This design was run with a modified .lib file in place of the original IHP SG13G2 PDK's. Gate delays, capacitances and power were changed (see the excerpt below), so these are not the results of the original IHP SG13G2. The PDK's .lef, .gds and wire RC files are unchanged.

<file path="src/rtl/pc_seq_ctrl.sv">
// ---------------------------------------------------------------------------
// pc_seq_ctrl
//   Sequencer and arbiter for the PC-source datapath of the multicycle CPU.
//   Arbitrates next-PC requests from main control (exc > rte > jmp > br > inc)
//   and drives the PC-source select together with the PC/EPC load pulses.
//   It also owns the multi-cycle exception sequence: save EPC, read the
//   handler vector from memory, then load the PC from that vector.
//
//   Parameters
//     MEM_LAT   cycles from vec_read assertion until vector data is valid (0..15)
//     BOOT_EN   1: one boot-vector PC load after reset, 0: start in IDLE
//
//   Ports
//     clk, reset      rising-edge clock, asynchronous active-high reset
//     inc_req         sequential fetch advance (PC <- PC+4)
//     br_req/br_taken branch resolved / branch condition
//     jmp_req         jump to jump target
//     rte_req         return from exception (PC <- EPC)
//     exc_req         exception raised, exc_cause selects the vector
//     pc_src          0 PC+4, 1 branch, 2 jump, 3 boot, 4 EPC, 5 mem vector
//     pc_write        PC load pulse
//     epc_write       EPC load pulse
//     vec_read        exception vector read in progress
//     vec_addr_sel    latched exception cause (vector address select)
//     busy            exception sequence in progress, requests ignored
//     double_fault    sticky, exc_req seen while busy; cleared by reset only
//
//   All outputs are registered; every request produces its effect in the
//   cycle after the edge that sampled it.
// ---------------------------------------------------------------------------
module pc_seq_ctrl #(
    parameter int unsigned MEM_LAT = 2,
    parameter bit          BOOT_EN = 1'b1
) (
    input  logic       clk,
    input  logic       reset,
    input  logic       inc_req,
    input  logic       br_req,
    input  logic       br_taken,
    input  logic       jmp_req,
    input  logic       rte_req,
    input  logic       exc_req,
    input  logic [1:0] exc_cause,
    output logic [2:0] pc_src,
    output logic       pc_write,
    output logic       epc_write,
    output logic       vec_read,
    output logic [1:0] vec_addr_sel,
    output logic       busy,
    output logic       double_fault
);

    typedef enum logic [2:0] {
        S_BOOT,
        S_IDLE,
        S_EXC_SAVE,
        S_EXC_WAIT,
        S_EXC_LOAD
    } state_e;

    localparam logic [2:0] SRC_INC  = 3'd0;
    localparam logic [2:0] SRC_BR   = 3'd1;
    localparam logic [2:0] SRC_JMP  = 3'd2;
    localparam logic [2:0] SRC_BOOT = 3'd3;
    localparam logic [2:0] SRC_EPC  = 3'd4;
    localparam logic [2:0] SRC_VEC  = 3'd5;

    localparam logic [3:0] LAT       = 4'(MEM_LAT);
    localparam state_e     RST_STATE = BOOT_EN ? S_BOOT : S_IDLE;

    state_e     state_q, state_d;
    logic [3:0] cnt_q, cnt_d;
    logic [2:0] pc_src_q, pc_src_d;
    logic       pc_write_q, pc_write_d;
    logic       epc_write_q, epc_write_d;
    logic       vec_read_q, vec_read_d;
    logic [1:0] vec_addr_sel_q, vec_addr_sel_d;
    logic       busy_q, busy_d;
    logic       double_fault_q, double_fault_d;

    // Next-state and next-output logic. Pulses default to 0 each cycle so
    // pc_src returns to 0 whenever no PC load is being issued.
    always_comb begin
        state_d        = state_q;
        cnt_d          = cnt_q;
        pc_src_d       = SRC_INC;
        pc_write_d     = 1'b0;
        epc_write_d    = 1'b0;
        vec_read_d     = 1'b0;
        busy_d         = 1'b0;
        vec_addr_sel_d = vec_addr_sel_q;
        double_fault_d = double_fault_q;

        // busy_q is high exactly while the exception sequence owns the PC.
        if (busy_q && exc_req) begin
            double_fault_d = 1'b1;
        end

        case (state_q)
            S_BOOT: begin
                // Requests sampled on this edge are intentionally dropped.
                state_d    = S_IDLE;
                pc_src_d   = SRC_BOOT;
                pc_write_d = 1'b1;
            end

            S_IDLE: begin
                if (exc_req) begin
                    state_d        = S_EXC_SAVE;
                    epc_write_d    = 1'b1;
                    vec_read_d     = 1'b1;
                    busy_d         = 1'b1;
                    // Reserved cause falls back to the invalid-opcode vector.
                    vec_addr_sel_d = (exc_cause == 2'd3) ? 2'd0 : exc_cause;
                end else if (rte_req) begin
                    pc_src_d   = SRC_EPC;
                    pc_write_d = 1'b1;
                end else if (jmp_req) begin
                    pc_src_d   = SRC_JMP;
                    pc_write_d = 1'b1;
                end else if (br_req && br_taken) begin
                    pc_src_d   = SRC_BR;
                    pc_write_d = 1'b1;
                end else if (inc_req) begin
                    // A not-taken branch falls through here so a concurrent
                    // fetch advance is still honoured.
                    pc_src_d   = SRC_INC;
                    pc_write_d = 1'b1;
                end
            end

            S_EXC_SAVE: begin
                vec_read_d = 1'b1;
                busy_d     = 1'b1;
                if (LAT == 4'd0) begin
                    state_d    = S_EXC_LOAD;
                    pc_src_d   = SRC_VEC;
                    pc_write_d = 1'b1;
                end else begin
                    state_d = S_EXC_WAIT;
                    cnt_d   = LAT;
                end
            end

            S_EXC_WAIT: begin
                // Counter holds the number of WAIT cycles left including this one.
                vec_read_d = 1'b1;
                busy_d     = 1'b1;
                if (cnt_q <= 4'd1) begin
                    state_d    = S_EXC_LOAD;
                    cnt_d      = 4'd0;
                    pc_src_d   = SRC_VEC;
                    pc_write_d = 1'b1;
                end else begin
                    cnt_d = cnt_q - 4'd1;
                end
            end

            S_EXC_LOAD: begin
                state_d = S_IDLE;
            end

            default: begin
                state_d = S_IDLE;
            end
        endcase
    end

    always_ff @(posedge clk or posedge reset) begin
        if (reset) begin
            state_q        <= RST_STATE;
            cnt_q          <= 4'd0;
            pc_src_q       <= SRC_INC;
            pc_write_q     <= 1'b0;
            epc_write_q    <= 1'b0;
            vec_read_q     <= 1'b0;
            vec_addr_sel_q <= 2'd0;
            busy_q         <= 1'b0;
            double_fault_q <= 1'b0;
        end else begin
            state_q        <= state_d;
            cnt_q          <= cnt_d;
            pc_src_q       <= pc_src_d;
            pc_write_q     <= pc_write_d;
            epc_write_q    <= epc_write_d;
            vec_read_q     <= vec_read_d;
            vec_addr_sel_q <= vec_addr_sel_d;
            busy_q         <= busy_d;
            double_fault_q <= double_fault_d;
        end
    end

    assign pc_src       = pc_src_q;
    assign pc_write     = pc_write_q;
    assign epc_write    = epc_write_q;
    assign vec_read     = vec_read_q;
    assign vec_addr_sel = vec_addr_sel_q;
    assign busy         = busy_q;
    assign double_fault = double_fault_q;

endmodule
</file>
<file path="config.mk">
export PLATFORM = ihp-sg13g2
export DESIGN_NAME = pc_seq_ctrl
export DESIGN_NICKNAME = d
export VERILOG_FILES = /design/src/rtl/pc_seq_ctrl.sv
export SDC_FILE = /design/constraint.sdc
export NUM_CORES = 1
export LEC_CHECK = 0
export BUFFER_PORTS_ARGS = -buffer_cell sg13g2_buf_2
export CELL_PAD_IN_SITES_DETAIL_PLACEMENT = 1
export CELL_PAD_IN_SITES_GLOBAL_PLACEMENT = 1
export CORE_MARGIN = 20
export CORE_UTILIZATION = 29
export CTS_BUF_LIST = sg13g2_buf_8 sg13g2_buf_16
export DETAILED_ROUTE_END_ITERATION = 7
export LIB_FILES = /design/modified/sg13g2_stdcell_typ_1p20V_25C.lib
export MAX_ROUTING_LAYER = Metal4
export PLACE_DENSITY_LB_ADDON = 0.1
export SYNTH_ARGS = -nofsm -noshare
export SYNTH_HDL_FRONTEND = slang
export SYNTH_SLANG_ARGS = --single-unit
export TNS_END_PERCENT = 5
</file>
<file path="constraint.sdc">
create_clock -name clk -period 1.8 [get_ports clk]
set_input_delay 0.27 -clock clk [delete_from_list [all_inputs] [get_ports clk]]
set_output_delay 0.27 -clock clk [all_outputs]
set_load 0.005 [all_outputs]
</file>
<file path="ihp-sg13g2_excerpts/config.mk">
# Some lines of ihp-sg13g2/config.mk
# The design's config.mk overrides what is set with ?=.
export DONT_USE_CELLS += \
sg13g2_lgcp_1 \
sg13g2_sighold \
sg13g2_slgcp_1 \
sg13g2_dfrbp_2
export MIN_ROUTING_LAYER    ?= Metal2
export MAX_ROUTING_LAYER    ?= Metal5
</file>
<file path="ihp-sg13g2_excerpts/tech.lef">
# Some lines of ihp-sg13g2/lef/sg13g2_tech.lef
LAYER Metal1
  TYPE ROUTING ;
  DIRECTION HORIZONTAL ;
  PITCH 0.42 ;
  WIDTH 0.16 ;
END Metal1
LAYER Metal2
  TYPE ROUTING ;
  DIRECTION VERTICAL ;
  PITCH 0.48 ;
  WIDTH 0.20 ;
END Metal2
LAYER Metal3
  TYPE ROUTING ;
  DIRECTION HORIZONTAL ;
  PITCH 0.42 ;
  WIDTH 0.20 ;
END Metal3
LAYER Metal4
  TYPE ROUTING ;
  DIRECTION VERTICAL ;
  PITCH 0.48 ;
  WIDTH 0.20 ;
END Metal4
LAYER Metal5
  TYPE ROUTING ;
  DIRECTION HORIZONTAL ;
  PITCH 0.42 ;
  WIDTH 0.20 ;
END Metal5
# Some lines of ihp-sg13g2/lef/sg13g2_stdcell.lef
SITE CoreSite
  CLASS CORE ;
  SIZE 0.48 BY 3.78 ;
END CoreSite
</file>
<file path="ihp-sg13g2_excerpts/setRC.tcl">
# Some lines of ihp-sg13g2/setRC.tcl
# kohm/um and pF/um, for estimates until the routed wires are extracted.
set_layer_rc -layer Metal2 -resistance 2.53519E-03 -capacitance 1.69121E-04
set_layer_rc -layer Metal3 -resistance 1.54329E-03 -capacitance 1.82832E-04
set_layer_rc -layer Metal4 -resistance 6.31424E-04 -capacitance 1.66454E-04
set_layer_rc -layer Metal5 -resistance 6.84051E-04 -capacitance 8.57431E-05
set_wire_rc -signal -resistance 2.07259E-03 -capacitance 1.73072E-04
set_wire_rc -clock -resistance 2.48603E-03 -capacitance 1.44812E-04
</file>
<file path="ihp-sg13g2_excerpts/modified/cells.lib">
/* modified .lib (not the original values) */
/* An excerpt, not the whole library; the values are the modified ones that the flow read. It holds,
   for a selection of cell families, the type with the most instances after synthesis of run 1. Some
   cells of the worst setup path after synthesis of run 1 are included. Some of that path's arcs
   have their delay table, with only the index points near the path's slews and loads. Of an arc's
   conditions, only those that set its delay on the path are kept. The other tables are samples, cut
   to their first index points. Other cells, attributes and tables are omitted. */
/* /design/modified/sg13g2_stdcell_typ_1p20V_25C.lib (modified) */
library (sg13g2_stdcell_typ_1p20V_25C) {
  delay_model : table_lookup;
  capacitive_load_unit (1,pf);
  leakage_power_unit : "1pW";
  time_unit : "1ns";
  voltage_unit : "1V";
  nom_voltage : 1.2;
  power_lut_template (POWER_7x7ds1) {
    variable_1 : input_transition_time;
    variable_2 : total_output_net_capacitance;
  }
  lu_table_template (TIMING_DELAY_7x7ds1) {
    variable_1 : input_net_transition;
    variable_2 : total_output_net_capacitance;
  }
  power_lut_template (passive_POWER_7x1ds1) {
    variable_1 : input_transition_time;
  }
  cell (sg13g2_a21oi_1) {
    area : 9.072;
    cell_leakage_power : 141.951;
    pin (Y) {
      direction : "output";
      function : "!((A1*A2)+B1)";
      max_capacitance : 0.3;
      timing () {
        related_pin : "A1";
        timing_sense : negative_unate;
        timing_type : combinational;
        cell_rise (TIMING_DELAY_7x7ds1) {
          index_1 ("0.0186, 0.0966, 0.174");
          index_2 ("0.001, 0.0234");
          values ( \
            "0.0520703, 0.19836", \
            "0.0806391, 0.23439", \
            "0.0962776, 0.264682" \
          );
        }
      }
    }
    pin (A1) {
      direction : "input";
      capacitance : 0.00274267;
    }
    pin (A2) {
      direction : "input";
      capacitance : 0.00277504;
    }
    pin (B1) {
      direction : "input";
      capacitance : 0.00261924;
    }
  }
  cell (sg13g2_and2_1) {
    area : 9.072;
    cell_leakage_power : 147.243;
    pin (X) {
      direction : "output";
      function : "(A*B)";
      max_capacitance : 0.3;
      timing () {
        related_pin : "A";
        timing_sense : positive_unate;
        timing_type : combinational;
        cell_rise (TIMING_DELAY_7x7ds1) {
          index_1 ("0.0186, 0.0966, 0.174");
          index_2 ("0.001, 0.0234");
          values ( \
            "0.100772, 0.205325", \
            "0.149701, 0.255732", \
            "0.181809, 0.289096" \
          );
        }
      }
    }
    pin (A) {
      direction : "input";
      capacitance : 0.00251713;
    }
    pin (B) {
      direction : "input";
      capacitance : 0.00251076;
    }
  }
  cell (sg13g2_buf_8) {
    area : 23.5872;
    cell_leakage_power : 755.032;
    pin (X) {
      direction : "output";
      function : "A";
      max_capacitance : 2.4;
      timing () {
        related_pin : "A";
        timing_sense : positive_unate;
        timing_type : combinational;
        cell_rise (TIMING_DELAY_7x7ds1) {
          index_1 ("0.0186, 0.0966");
          index_2 ("0.001, 0.1872, 0.312");
          values ( \
            "0.0648097, 0.149305, 0.20019", \
            "0.108667, 0.194526, 0.245239" \
          );
        }
      }
    }
    pin (A) {
      direction : "input";
      capacitance : 0.00899407;
    }
  }
  cell (sg13g2_dfrbpq_1) {
    area : 48.9888;
    cell_leakage_power : 1118.03;
    pin (Q) {
      direction : "output";
      function : "IQ";
      max_capacitance : 0.3;
      timing () {
        related_pin : "CLK";
        timing_sense : non_unate;
        timing_type : rising_edge;
        cell_fall (TIMING_DELAY_7x7ds1) {
          index_1 ("0.0186, 0.0966, 0.174");
          index_2 ("0.001, 0.0234");
          values ( \
            "0.175885, 0.238395", \
            "0.218759, 0.281412", \
            "0.247582, 0.310202" \
          );
        }
      }
    }
    pin (CLK) {
      direction : "input";
      capacitance : 0.00238192;
      internal_power () {
        rise_power (passive_POWER_7x1ds1) {
          index_1 ("0.0186, 0.0966, 0.174");
          values ( \
            "0.0122619, 0.0118332, 0.0118625" \
          );
        }
      }
    }
    pin (D) {
      direction : "input";
      capacitance : 0.00122087;
    }
    pin (RESET_B) {
      direction : "input";
      capacitance : 0.00437453;
    }
    ff (IQ,IQN) {
      clear : "RESET_B'";
      clocked_on : "CLK";
      next_state : "D";
    }
  }
  cell (sg13g2_inv_1) {
    area : 5.4432;
    cell_leakage_power : 103.325;
    pin (Y) {
      direction : "output";
      function : "!(A)";
      max_capacitance : 0.3;
      timing () {
        related_pin : "A";
        timing_sense : negative_unate;
        timing_type : combinational;
        cell_rise (TIMING_DELAY_7x7ds1) {
          index_1 ("0.0186, 0.0966, 0.174");
          index_2 ("0.001, 0.0234, 0.039");
          values ( \
            "0.0312583, 0.129043, 0.194768", \
            "0.0605468, 0.193616, 0.26196", \
            "0.0751781, 0.244766, 0.32108" \
          );
        }
      }
    }
    pin (A) {
      direction : "input";
      capacitance : 0.00283878;
    }
  }
  cell (sg13g2_mux2_1) {
    area : 18.144;
    cell_leakage_power : 401.533;
    pin (X) {
      direction : "output";
      function : "(!S*A0)+(S*A1)";
      max_capacitance : 0.3;
      timing () {
        related_pin : "S";
        timing_sense : negative_unate;
        timing_type : combinational;
        when : "(A0 * !A1)";
        cell_fall (TIMING_DELAY_7x7ds1) {
          index_1 ("0.0186, 0.0966");
          index_2 ("0.001, 0.0234");
          values ( \
            "0.174645, 0.257902", \
            "0.21671, 0.299876" \
          );
        }
      }
    }
    pin (A0) {
      direction : "input";
      capacitance : 0.00239127;
    }
    pin (A1) {
      direction : "input";
      capacitance : 0.00248076;
    }
    pin (S) {
      direction : "input";
      capacitance : 0.00434327;
    }
  }
  cell (sg13g2_nand2b_1) {
    area : 9.072;
    cell_leakage_power : 185.21;
    pin (Y) {
      direction : "output";
      function : "!(!A_N*B)";
      max_capacitance : 0.3;
    }
    pin (A_N) {
      direction : "input";
      capacitance : 0.00239913;
    }
    pin (B) {
      direction : "input";
      capacitance : 0.00323715;
    }
  }
  cell (sg13g2_nand2b_2) {
    area : 14.5152;
    pin (Y) {
      direction : "output";
      function : "!(!A_N*B)";
      max_capacitance : 0.6;
      timing () {
        related_pin : "A_N";
        timing_sense : positive_unate;
        timing_type : combinational;
        cell_fall (TIMING_DELAY_7x7ds1) {
          index_1 ("0.0186, 0.0966, 0.174");
          index_2 ("0.001, 0.0468, 0.078");
          values ( \
            "0.112846, 0.252232, 0.341665", \
            "0.163999, 0.303686, 0.393234", \
            "0.199042, 0.340448, 0.430029" \
          );
        }
      }
    }
    pin (A_N) {
      direction : "input";
      capacitance : 0.00235366;
    }
    pin (B) {
      direction : "input";
      capacitance : 0.00600876;
    }
  }
  cell (sg13g2_nor2b_2) {
    area : 12.7008;
    pin (Y) {
      direction : "output";
      function : "!(A+!B_N)";
      max_capacitance : 0.6;
      timing () {
        related_pin : "A";
        timing_sense : negative_unate;
        timing_type : combinational;
        cell_rise (TIMING_DELAY_7x7ds1) {
          index_1 ("0.0186, 0.0966");
          index_2 ("0.001, 0.0468, 0.078");
          values ( \
            "0.0279569, 0.151895, 0.233954", \
            "0.0466878, 0.184041, 0.266227" \
          );
        }
      }
    }
    pin (A) {
      direction : "input";
      capacitance : 0.0044806;
    }
    pin (B_N) {
      direction : "input";
      capacitance : 0.00211757;
    }
  }
  cell (sg13g2_nor3_1) {
    area : 9.072;
    cell_leakage_power : 221.546;
    pin (Y) {
      direction : "output";
      function : "!(A+B+C)";
      max_capacitance : 0.3;
      internal_power () {
        related_pin : "C";
        rise_power (POWER_7x7ds1) {
          index_1 ("0.0186, 0.0966");
          index_2 ("0.001, 0.0234, 0.039");
          values ( \
            "0.00433988, 0.00481727, 0.00480787", \
            "0.00414266, 0.00450384, 0.00452587" \
          );
        }
      }
    }
    pin (A) {
      direction : "input";
      capacitance : 0.00237867;
    }
    pin (B) {
      direction : "input";
      capacitance : 0.00238759;
    }
    pin (C) {
      direction : "input";
      capacitance : 0.00229002;
    }
  }
  cell (sg13g2_o21ai_1) {
    area : 9.072;
    cell_leakage_power : 231.751;
    pin (Y) {
      direction : "output";
      function : "!((A1+A2)*B1)";
      max_capacitance : 0.3;
      timing () {
        related_pin : "A1";
        timing_sense : negative_unate;
        timing_type : combinational;
        cell_rise (TIMING_DELAY_7x7ds1) {
          index_1 ("0.0186, 0.0966, 0.174");
          index_2 ("0.001, 0.0234");
          values ( \
            "0.0888992, 0.297424", \
            "0.126813, 0.340523", \
            "0.151466, 0.377407" \
          );
        }
      }
      internal_power () {
        related_pin : "B1";
        rise_power (POWER_7x7ds1) {
          index_1 ("0.0186, 0.0966, 0.174");
          index_2 ("0.001, 0.0234, 0.039");
          values ( \
            "0.00283087, 0.00368933, 0.00367658", \
            "0.0025745, 0.00329479, 0.00335993", \
            "0.00282236, 0.00305299, 0.00328092" \
          );
        }
      }
    }
    pin (A1) {
      direction : "input";
      capacitance : 0.00333783;
    }
    pin (A2) {
      direction : "input";
      capacitance : 0.00330719;
    }
    pin (B1) {
      direction : "input";
      capacitance : 0.00317753;
    }
  }
  cell (sg13g2_or3_1) {
    area : 12.7008;
    cell_leakage_power : 182.885;
    pin (X) {
      direction : "output";
      function : "(A+B+C)";
      max_capacitance : 0.3;
      timing () {
        related_pin : "A";
        timing_sense : positive_unate;
        timing_type : combinational;
        cell_rise (TIMING_DELAY_7x7ds1) {
          index_1 ("0.0186, 0.0966, 0.174");
          index_2 ("0.001, 0.0234");
          values ( \
            "0.075531, 0.15467", \
            "0.123367, 0.202968", \
            "0.15589, 0.236768" \
          );
        }
      }
    }
    pin (A) {
      direction : "input";
      capacitance : 0.00217915;
    }
    pin (B) {
      direction : "input";
      capacitance : 0.00212321;
    }
    pin (C) {
      direction : "input";
      capacitance : 0.00201859;
    }
  }
}
</file>
# results with the modified .lib
Word level (Yosys, flattened, before mapping)
Index checks and enable logic that the tools add are counted.
Storage, ports and cells
  register bits: 16
  bits in latches: 0
  memory bits (writable): 0
  ROM bits: 0
  input port bits: 10
  output and inout port bits: 10
  logic and storage cells: 45
  memories kept: 0
Operators by class
  add/subtract/negate cells: 1
  $mul: 0
  div/mod/pow operators: 0
  order comparisons: 1
  eq/ne operators: 6
  shift operators: 0
  mux-type cells: 22
  bitwise gates (word level): 0
  reductions and logical operators: 7
Operator list (number)
  3-bit case mux with 3 select lines: 2
  3-bit two-way mux: 5
  1-bit two-way mux: 9
  4-bit case mux with 2 select lines: 1
  3-bit by 2-bit == test with 1-bit output, second input constant: 2
  4-bit by 1-bit <= comparator with 1-bit output, second input constant: 1
  2-bit two-way mux: 2
  4-bit two-way mux: 1
  2-bit != test, second input constant: 2
  2-bit AND reduction: 2
  4-bit by 1-bit subtractor with 4-bit output, second input constant: 1
  3-bit by 1-bit == test with 1-bit output, second input constant: 1
  3-bit logical NOT: 1
  1-bit case mux with 3 select lines: 1
  2-bit == test, second input constant: 1
  1-bit logical AND: 2
  1-bit case mux with 2 select lines: 1
  2-bit nonzero test: 1
  2-bit OR reduction: 1

Depth between registers and ports, before layout
Gate-level depths: netlist of run 1.
  word-level depth: 6
  mapped depth: 4
  mapped depth without buffers: 3

Worst setup path before layout of run 1
Ideal clock, no wire load.
  kind: reg2reg
  start point: register state_q[2]
  end point: register vec_addr_sel_q[0], in the netlist vec_addr_sel[0]
  library setup time: 142 ps
  arrival: 687 ps
  required time: 1658 ps
  path slack: 972 ps
  cell stages (with the launch flop): 4
  buffers on the path: 0
  clock period less this slack: 828 ps
  cells stage by stage: dfrbpq_1 > nand2b_2 > nor2b_2 > mux2_1
Between the ends
  word-level cells in the longest chain between the ends: 2
Ends and longest elaborated chain
  start, declared: RTL line 71  | state_e state_q, state_d;
  start signal, assigned: RTL line 181  | state_q <= state_d;
  3-bit by 1-bit == test with 1-bit output: RTL line 99  | case (state_q)
  2-bit AND reduction (no source line)
  end signal, assigned: RTL line 187  | vec_addr_sel_q <= vec_addr_sel_d;
  end, declared: RTL line 77  | logic [1:0] vec_addr_sel_q, vec_addr_sel_d;
No other way between the ends.
A chain may end at the register's enable or synchronous reset.

Final worst setup path of run 1
  start point: register state_q[1]
  end point: register vec_addr_sel_q[1], in the netlist vec_addr_sel[1]
The elaborated chain is that of the path after synthesis.

The excerpt's cells in the synthesized netlist of run 1
Instances and area
  dfrbpq_1: number 16, area 783.8 µm²
  o21ai_1: number 6, area 54.4 µm²
  nor3_1: number 5, area 45.4 µm²
  a21oi_1: number 4, area 36.3 µm²
  inv_1: number 4, area 21.8 µm²
  nand2b_1: number 3, area 27.2 µm²
  mux2_1: number 2, area 36.3 µm²
  nand2b_2: number 2, area 29.0 µm²
  nor2b_2: number 2, area 25.4 µm²
  or3_1: number 2, area 25.4 µm²
  and2_1: number 2, area 18.1 µm²
  buf_8: number 1, area 23.6 µm²
  other types (12): number 20, area 199.5 µm²
  total: number 69, area 1326.3 µm²

Worst setup path after synthesis of run 1, arc by arc
Ideal clock, no wire load.
Start of the path
  kind: reg2reg
  clock arrival at the launching flip-flop: 0.0000 ns
Arcs
  dfrbpq_1: timing arc CLK->Q, edges rise->fall, input transition 0.0000 ns, fanout 8, load 0.0206 pF, cell delay 0.2203 ns, arrival at the output 0.2203 ns
  nand2b_2: timing arc A_N->Y, edges fall->fall, input transition 0.0806 ns, fanout 3, load 0.0088 pF, cell delay 0.1774 ns, arrival at the output 0.3978 ns
  nor2b_2: timing arc A->Y, edges fall->rise, input transition 0.0722 ns, fanout 5, load 0.0148 pF, cell delay 0.0811 ns, arrival at the output 0.4788 ns
  mux2_1: timing arc S->X, edges rise->fall, input transition 0.0785 ns, fanout 1, load 0.0012 pF, cell delay 0.2078 ns, arrival at the output 0.6866 ns
At the end point
  arrival: 0.6866 ns
  required time: 1.6582 ns
  path slack: 0.9716 ns

# results with the modified .lib
==> reports/qor.json, run 1 <==
{
  "synth.yosys.warnings": 1,
  "setup_slack_ps": 814,
  "power.total_uw": 1640,
  "drive_gt1_frac": 0.319,
  "p_per_area_mw_per_mm2": 1020,
  "dieArea_mm2": 0.0116,
  "worst_r2r_startpoint": "state_q[1]$_DFFE_PP0P_",
  "worst_setup_hold_path_clk_slew_ps": 30,
  "avgViaCountPerCell": 5.72,
  "postCtsSetupBuffers": 0,
  "synth.lib_cells_used.distinct": 24,
  "fin_crit_ps": 986,
  "power.combinational.fraction": 0.231,
  "critPathCapture": "vec_addr_sel[1]$_DFFE_PP0P_",
  "grtUsageTotal": 0.0445,
  "clock_path_buffers": 2,
  "metal3_length_um": 1060,
  "synthDominantCellAreaShare": 0.591,
  "wire_per_inst_um": 24.9,
  "critPathKind": "reg2reg",
  "syn_to_final_growth_pct": 21.2,
  "htreeDepth": 2,
  "worstHoldPathType": "reg2reg",
  "clockPowerShare": 0.293,
  "p_int_uw": 1360,
  "drt_drc_violations_left": 0,
  "cp-end-kind": "flop",
  "status": "finished, final reports clean",
  "route.final.wire_length_um": 2340,
  "post_cts_resize_count": 0,
  "cp_slowest_cell": "sg13g2_mux2_1",
  "synth-seq-area-share": 0.591,
  "cts-buffers-inserted": 5,
  "ioPinCount": 20,
  "detailedRoute.firstPassIterationCount": 2,
  "synth_area_mm2": 0.00133,
  "crit_path_start": "state_q[1]$_DFFE_PP0P_",
  "fin_crit_sh": 0.548,
  "postSynthRegisterBits": 16,
  "tritoncts_num_sinks": 16,
  "initial_core_util": 0.307,
  "critical_path_arrival_ps": 1010,
  "num_tap_cells": 0,
  "critical_path_peak_fanout": 8,
  "timing.max_slew.rel_slack": 0.913,
  "capturing_point_of_the_worst_reg2reg_path": "vec_addr_sel[1]$_DFFE_PP0P_",
  "synth_top_cell_by_area": "sg13g2_dfrbpq_1",
  "cts_hold_buffers": 0,
  "slew_violations": 0,
  "cpPeakStageDelay_ps": 230,
  "hold_path_depth": 1,
  "detailroute.wirelength.metal4_um": 0,
  "antenna_found_initial": 0,
  "final.setup_skew_ps": 1.15,
  "first_global_vias": 619,
  "postRouteAntennaNets": 0,
  "switching_share": 0.173,
  "p_leak_uw": 0.257,
  "grt_start_max_net_pins": 9,
  "fin_hold_viols": 0,
  "grt_overflow": 0,
  "core_area_mm2": 0.00432,
  "critPathRequiredTime_ps": 1820,
  "die_y_um": 108,
  "number_of_rows_created_at_floorplan": 17,
  "vdd.ir_drop.worst_mv": 4.09,
  "syn-num-nets": 79,
  "seq_power_share": 0.476,
  "via_count": 538,
  "final_util": 0.372,
  "worst_slew_pin_slew_ps": 219,
  "regToRegSetupSlack_ps": 810,
  "place.detailed.hpwl_um": 1890,
  "finish.net_count": 106,
  "clkLatencyLatePin_ps": 160,
  "wirelength_metal2_um": 1280,
  "fin_tns_setup_ps": 0,
  "die_width_um": 108,
  "max_cap_viol_count": 0,
  "switchingPower_uw": 283,
  "fanout_violations": 0,
  "timing.hold.ws_ps": 318,
  "cts_root_buffer": "sg13g2_buf_8",
  "synth_top_flop_cell": "sg13g2_dfrbpq_1",
  "critical_path.cell_chain": "buf_1 > nor2b_1 > nor2b_2 > mux2_1",
  "synth_area_leaders": "sg13g2_dfrbpq_1, sg13g2_o21ai_1, sg13g2_nor3_1, sg13g2_a21oi_1, sg13g2_mux2_1",
  "place.port_buffers": 19,
  "tritoncts": "built",
  "syn-mean-instance-area_um2": 19.2,
  "fmax_mhz": 1010,
  "final_count_of_negative_setup_slack_endpoints": 0,
  "antenna_cells": 0,
  "synth_cells": 69,
  "pre_cts_slack_ps": 785,
  "gp_congestion": 0.573,
  "cp-start-kind": "flop",
  "first_iter_violations": 20,
  "grt_pass1_wl_um": 3720,
  "grt_setup_unrepaired": "false",
  "worst-r2r-cell-count": 4
}
==> per-layer routing <==
layer	track usage	share of wire
Metal2	0.0767	0.55
Metal3	0.0538	0.45
Metal4	0	0
Metal5	-	0
==> layout make-up <==
| class | count | area [um2] |
|---|---|---|
| Inverter | 4 | 21.8 |
| Sequential cell | 16 | 784 |
| Multi-Input combinational cell | 47 | 490 |
| Fill cell | 308 | 2710 |
| Timing Repair Buffer | 22 | 194 |
| Clock buffer | 5 | 118 |
==> per-stage QoR <==
stage	area, um2	cells
2_1_floorplan	1330	69
3_3_place_gp	1490	89
3_5_place_dp	1490	89
4_1_cts	1610	94
5_1_grt	1610	94
6_report	1610	94
==> registers in the layout, indices dropped and copies added (netlist names) <==
| name | cells |
|---|---|
| pc_write | 1 |
| pc_src | 3 |
| double_fault | 1 |
| epc_write | 1 |
| cnt_q | 4 |
| busy | 1 |
| state_q | 3 |
| vec_addr_sel | 2 |
==> worst min-delay path by stage <==
stage                                        start                  endpoint  slack, ps
after global routing                       rte_req       pc_src[2]$_DFF_PP0_        340
after CTS                 double_fault$_DFFE_PP0P_  double_fault$_DFFE_PP0P_        320
final                     double_fault$_DFFE_PP0P_  double_fault$_DFFE_PP0P_        320
after detailed placement  double_fault$_DFFE_PP0P_  double_fault$_DFFE_PP0P_        310
after floorplan           double_fault$_DFFE_PP0P_  double_fault$_DFFE_PP0P_        310
after global placement    double_fault$_DFFE_PP0P_  double_fault$_DFFE_PP0P_        310
==> Yosys cell counts (2+ instances only) <==
master	number
sg13g2_nand2b_1	3
sg13g2_nor3_1	5
sg13g2_nor2_1	4
sg13g2_nor2b_2	2
sg13g2_or3_1	2
sg13g2_nand3_1	2
sg13g2_nand2b_2	2
sg13g2_nor2b_1	3
sg13g2_nand3b_1	2
sg13g2_and2_1	2
sg13g2_mux2_1	2
sg13g2_inv_1	4
sg13g2_a21o_1	2
sg13g2_o21ai_1	6
sg13g2_a21oi_1	4
sg13g2_dfrbpq_1	16
==> power groups by stage <==
stage	Combinational [uW]	Sequential, uW	Clock [uW]
6_report	379	781	481
2_1_floorplan	266	774	0
3_5_place_dp	388	786	0
3_3_place_gp	388	784	0
4_1_cts	390	782	487
5_1_grt	424	795	502
==> placed cells by master (no fill, tap or decap), drive strengths merged <==
cell type and instances:
mux2 2, nor2 4, a21o 2, nor4 1, o21ai 6, a21oi 4, or2 2, nand4 1
dfrbpq 16, nand2b 5, nor2b 5, nand3 2, a22oi 1, and2 2, or3 3, nand3b 2
inv 4, buf 27, nor3 5
==> critical path, delay by kind of cell (launching register included) <==
| kind | cells | cell delay [ps] |
|---|---|---|
| muxes | 1 | 230 |
| and+or+nand+nor | 2 | 230 |
| DFF | 1 | 220 |
| buffers and inverters | 1 | 160 |
==> kinds of logic (layout without fill, tap and decap cells) <==
family | after synthesis | after routing | synth area share
buffers and inverters | 6 | 31 | 0.0397
muxes | 2 | 2 | 0.0274
DFF | 16 | 16 | 0.591
AOI/OAI and AO/OA | 13 | 13 | 0.0957
and+or+nand+nor | 32 | 32 | 0.246
No activity file was read; power rests on OpenSTA's default activity.
==> run 2, diff against run 1 <==
clock period = 0.8 ns   (was 1.8 ns; I/O delays follow)
# results with the modified .lib
==> reports/qor.json, run 2 (synthesis results as in run 1) <==
{
  "status": "complete, but fails checks",
  "violated_checks": "negative setup slack",
  "timing.max_slew.rel_slack": 0.943,
  "number_of_rows_created_at_floorplan": 17,
  "setup_slack_ps": -45.2,
  "die_width_um": 108,
  "core_area_mm2": 0.00432,
  "cts-buffers-inserted": 5,
  "fmax_mhz": 1180,
  "wire_per_inst_um": 23.5,
  "num_tap_cells": 0,
  "grt_overflow": 0,
  "instance_area_at_placement_mm2": 0.00162,
  "via_count": 624,
  "place.port_buffers": 19,
  "dieArea_mm2": 0.0116,
  "layout_common_cells": "sg13g2_buf_2, sg13g2_buf_1, sg13g2_dfrbpq_1",
  "slew_violations": 0,
  "syn_to_final_growth_pct": 35.0,
  "cp-end-kind": "flop",
  "first_iter_violations": 23,
  "fin_crit_sh": 1.06,
  "postRouteAntennaNets": 0,
  "post_place_cells": 106,
  "largest_register_ff_count": 4,
  "ioPinCount": 20,
  "initial_core_util": 0.307,
  "fanout_violations": 0,
  "critPathRequiredTime_ps": 830,
  "grt_pass1_wl_um": 4430,
  "grtUsageTotal": 0.0531,
  "cts_root_buffer": "sg13g2_buf_8",
  "p_leak_uw": 0.241,
  "drt_drc_violations_left": 0,
  "worst_setup_hold_path_clk_slew_ps": 30,
  "detailedRoute.firstPassIterationCount": 4,
  "die_y_um": 108,
  "finish.cell_count_without_fillers": 115,
  "fin_crit_ps": 845,
  "max_flop_register": "cnt_q",
  "clockPowerShare": 0.281,
  "grt_setup_unrepaired": "true",
  "antenna_found_initial": 0,
  "timing.hold.ws_ps": 181,
  "finish.net_count": 124,
  "switchingPower_uw": 727,
  "critical_path_peak_fanout": 6,
  "route.final.wire_length_um": 2710,
  "tritoncts_num_sinks": 16,
  "pre_cts_slack_ps": -70.6,
  "place.detailed.hpwl_um": 2060,
  "tritoncts": "built",
  "drive_gt1_frac": 0.374,
  "multiInputGateArea_um2": 508,
  "fin_hold_viols": 0,
  "vdd.ir_drop.worst_mv": 14.1,
  "grt_start_max_net_pins": 9,
  "seq_power_share": 0.442,
  "regArea_um2": 793,
  "gp_congestion": 0.574,
  "p_int_uw": 3280,
  "critPathKind": "reg2reg",
  "switching_share": 0.181,
  "antenna_cells": 0,
  "first_global_vias": 697,
  "htreeDepth": 2,
  "finish.instance_area_mm2": 0.00179,
  "critical_path_arrival_ps": 870,
  "num-fill-cells": 304,
  "worst_slew_pin_slew_ps": 144,
  "cp-start-kind": "flop",
  "avgViaCountPerCell": 5.43,
  "worstHoldPathType": "in2reg",
  "final_count_of_negative_setup_slack_endpoints": 9,
  "p_per_area_mw_per_mm2": 2240,
  "power.combinational.fraction": 0.277,
  "max_cap_viol_count": 0,
  "clkLatencyLatePin_ps": 170,
  "final.setup_skew_ps": 4.70,
  "clock_path_buffers": 2,
  "final_common_cell": "sg13g2_buf_2"
}
[run 2: changes by cell type in the layout (fill, tap and decap cells not counted), sizes merged]
cell and change:
inv +3, buf +18
[run 2: what timing repair did]
item / 4_1_cts / 5_1_grt
pin swaps: 3 / 4
setup buffers: 1 / 0
hold buffers: 0 / 0
gates resized for setup: 5 / 5
setup endpoints to repair: 11 / 13
cloned: 0 / 0
[run 2: layout make-up]
class | instances | share of cell area
clock buffers | 5 | 0.0659
multi-input cells | 47 | 0.284
inverters | 4 | 0.0132
clock inverters | 3 | 0.00912
repair buffers | 40 | 0.185
flip-flops and latches | 16 | 0.443
[run 2: through the flow]
step | total power [uW] | TNS, ps | util
finish | 4010 | -226 | 0.415
global route | 4240 | -897 | 0.415
CTS | 4030 | -262 | 0.412
detailed placement | 2840 | -517 | 0.375
global placement | 2830 | -301 | 0.375
floorplan | 2340 | 0 | -
[run 2: final timing paths]
path	start	cells past startpoint	slack, ps	endpoint
min in group asynchronous	reset	2	230	vec_addr_sel[1]$_DFFE_PP0P_
max in group asynchronous	reset	3	340	pc_write$_DFF_PP0_
max reg2reg	state_q[2]$_DFFE_PP0P_	3	-50	vec_addr_sel[1]$_DFFE_PP0P_
min	rte_req	3	180	pc_src[2]$_DFF_PP0_
max	state_q[2]$_DFFE_PP0P_	3	-50	vec_addr_sel[1]$_DFFE_PP0P_
min reg2reg	double_fault$_DFFE_PP0P_	1	320	double_fault$_DFFE_PP0P_
[run 2: metal layers]
metal,vias up,global-route usage,wire [um]
Metal3,4,0.0609,1190
Metal1,341,-,-
Metal5,-,-,0
Metal2,279,0.0957,1500
Metal4,0,0,17
[run 2: critical path, cell delays in order, from the launching register on]
cell and delay (ps):
sg13g2_dfrbpq_2 230, sg13g2_nand2b_2 160, sg13g2_nor2b_2 90, sg13g2_mux2_1 220
[run 2: power by group through the flow]
stage          combinational, uW  sequential [uW]  clock [uW]
3_3_place_gp                1080             1750           0
5_1_grt                     1240             1810        1190
4_1_cts                     1120             1770        1140
2_1_floorplan                599             1750           0
6_report                    1110             1770        1130
3_5_place_dp                1070             1760           0
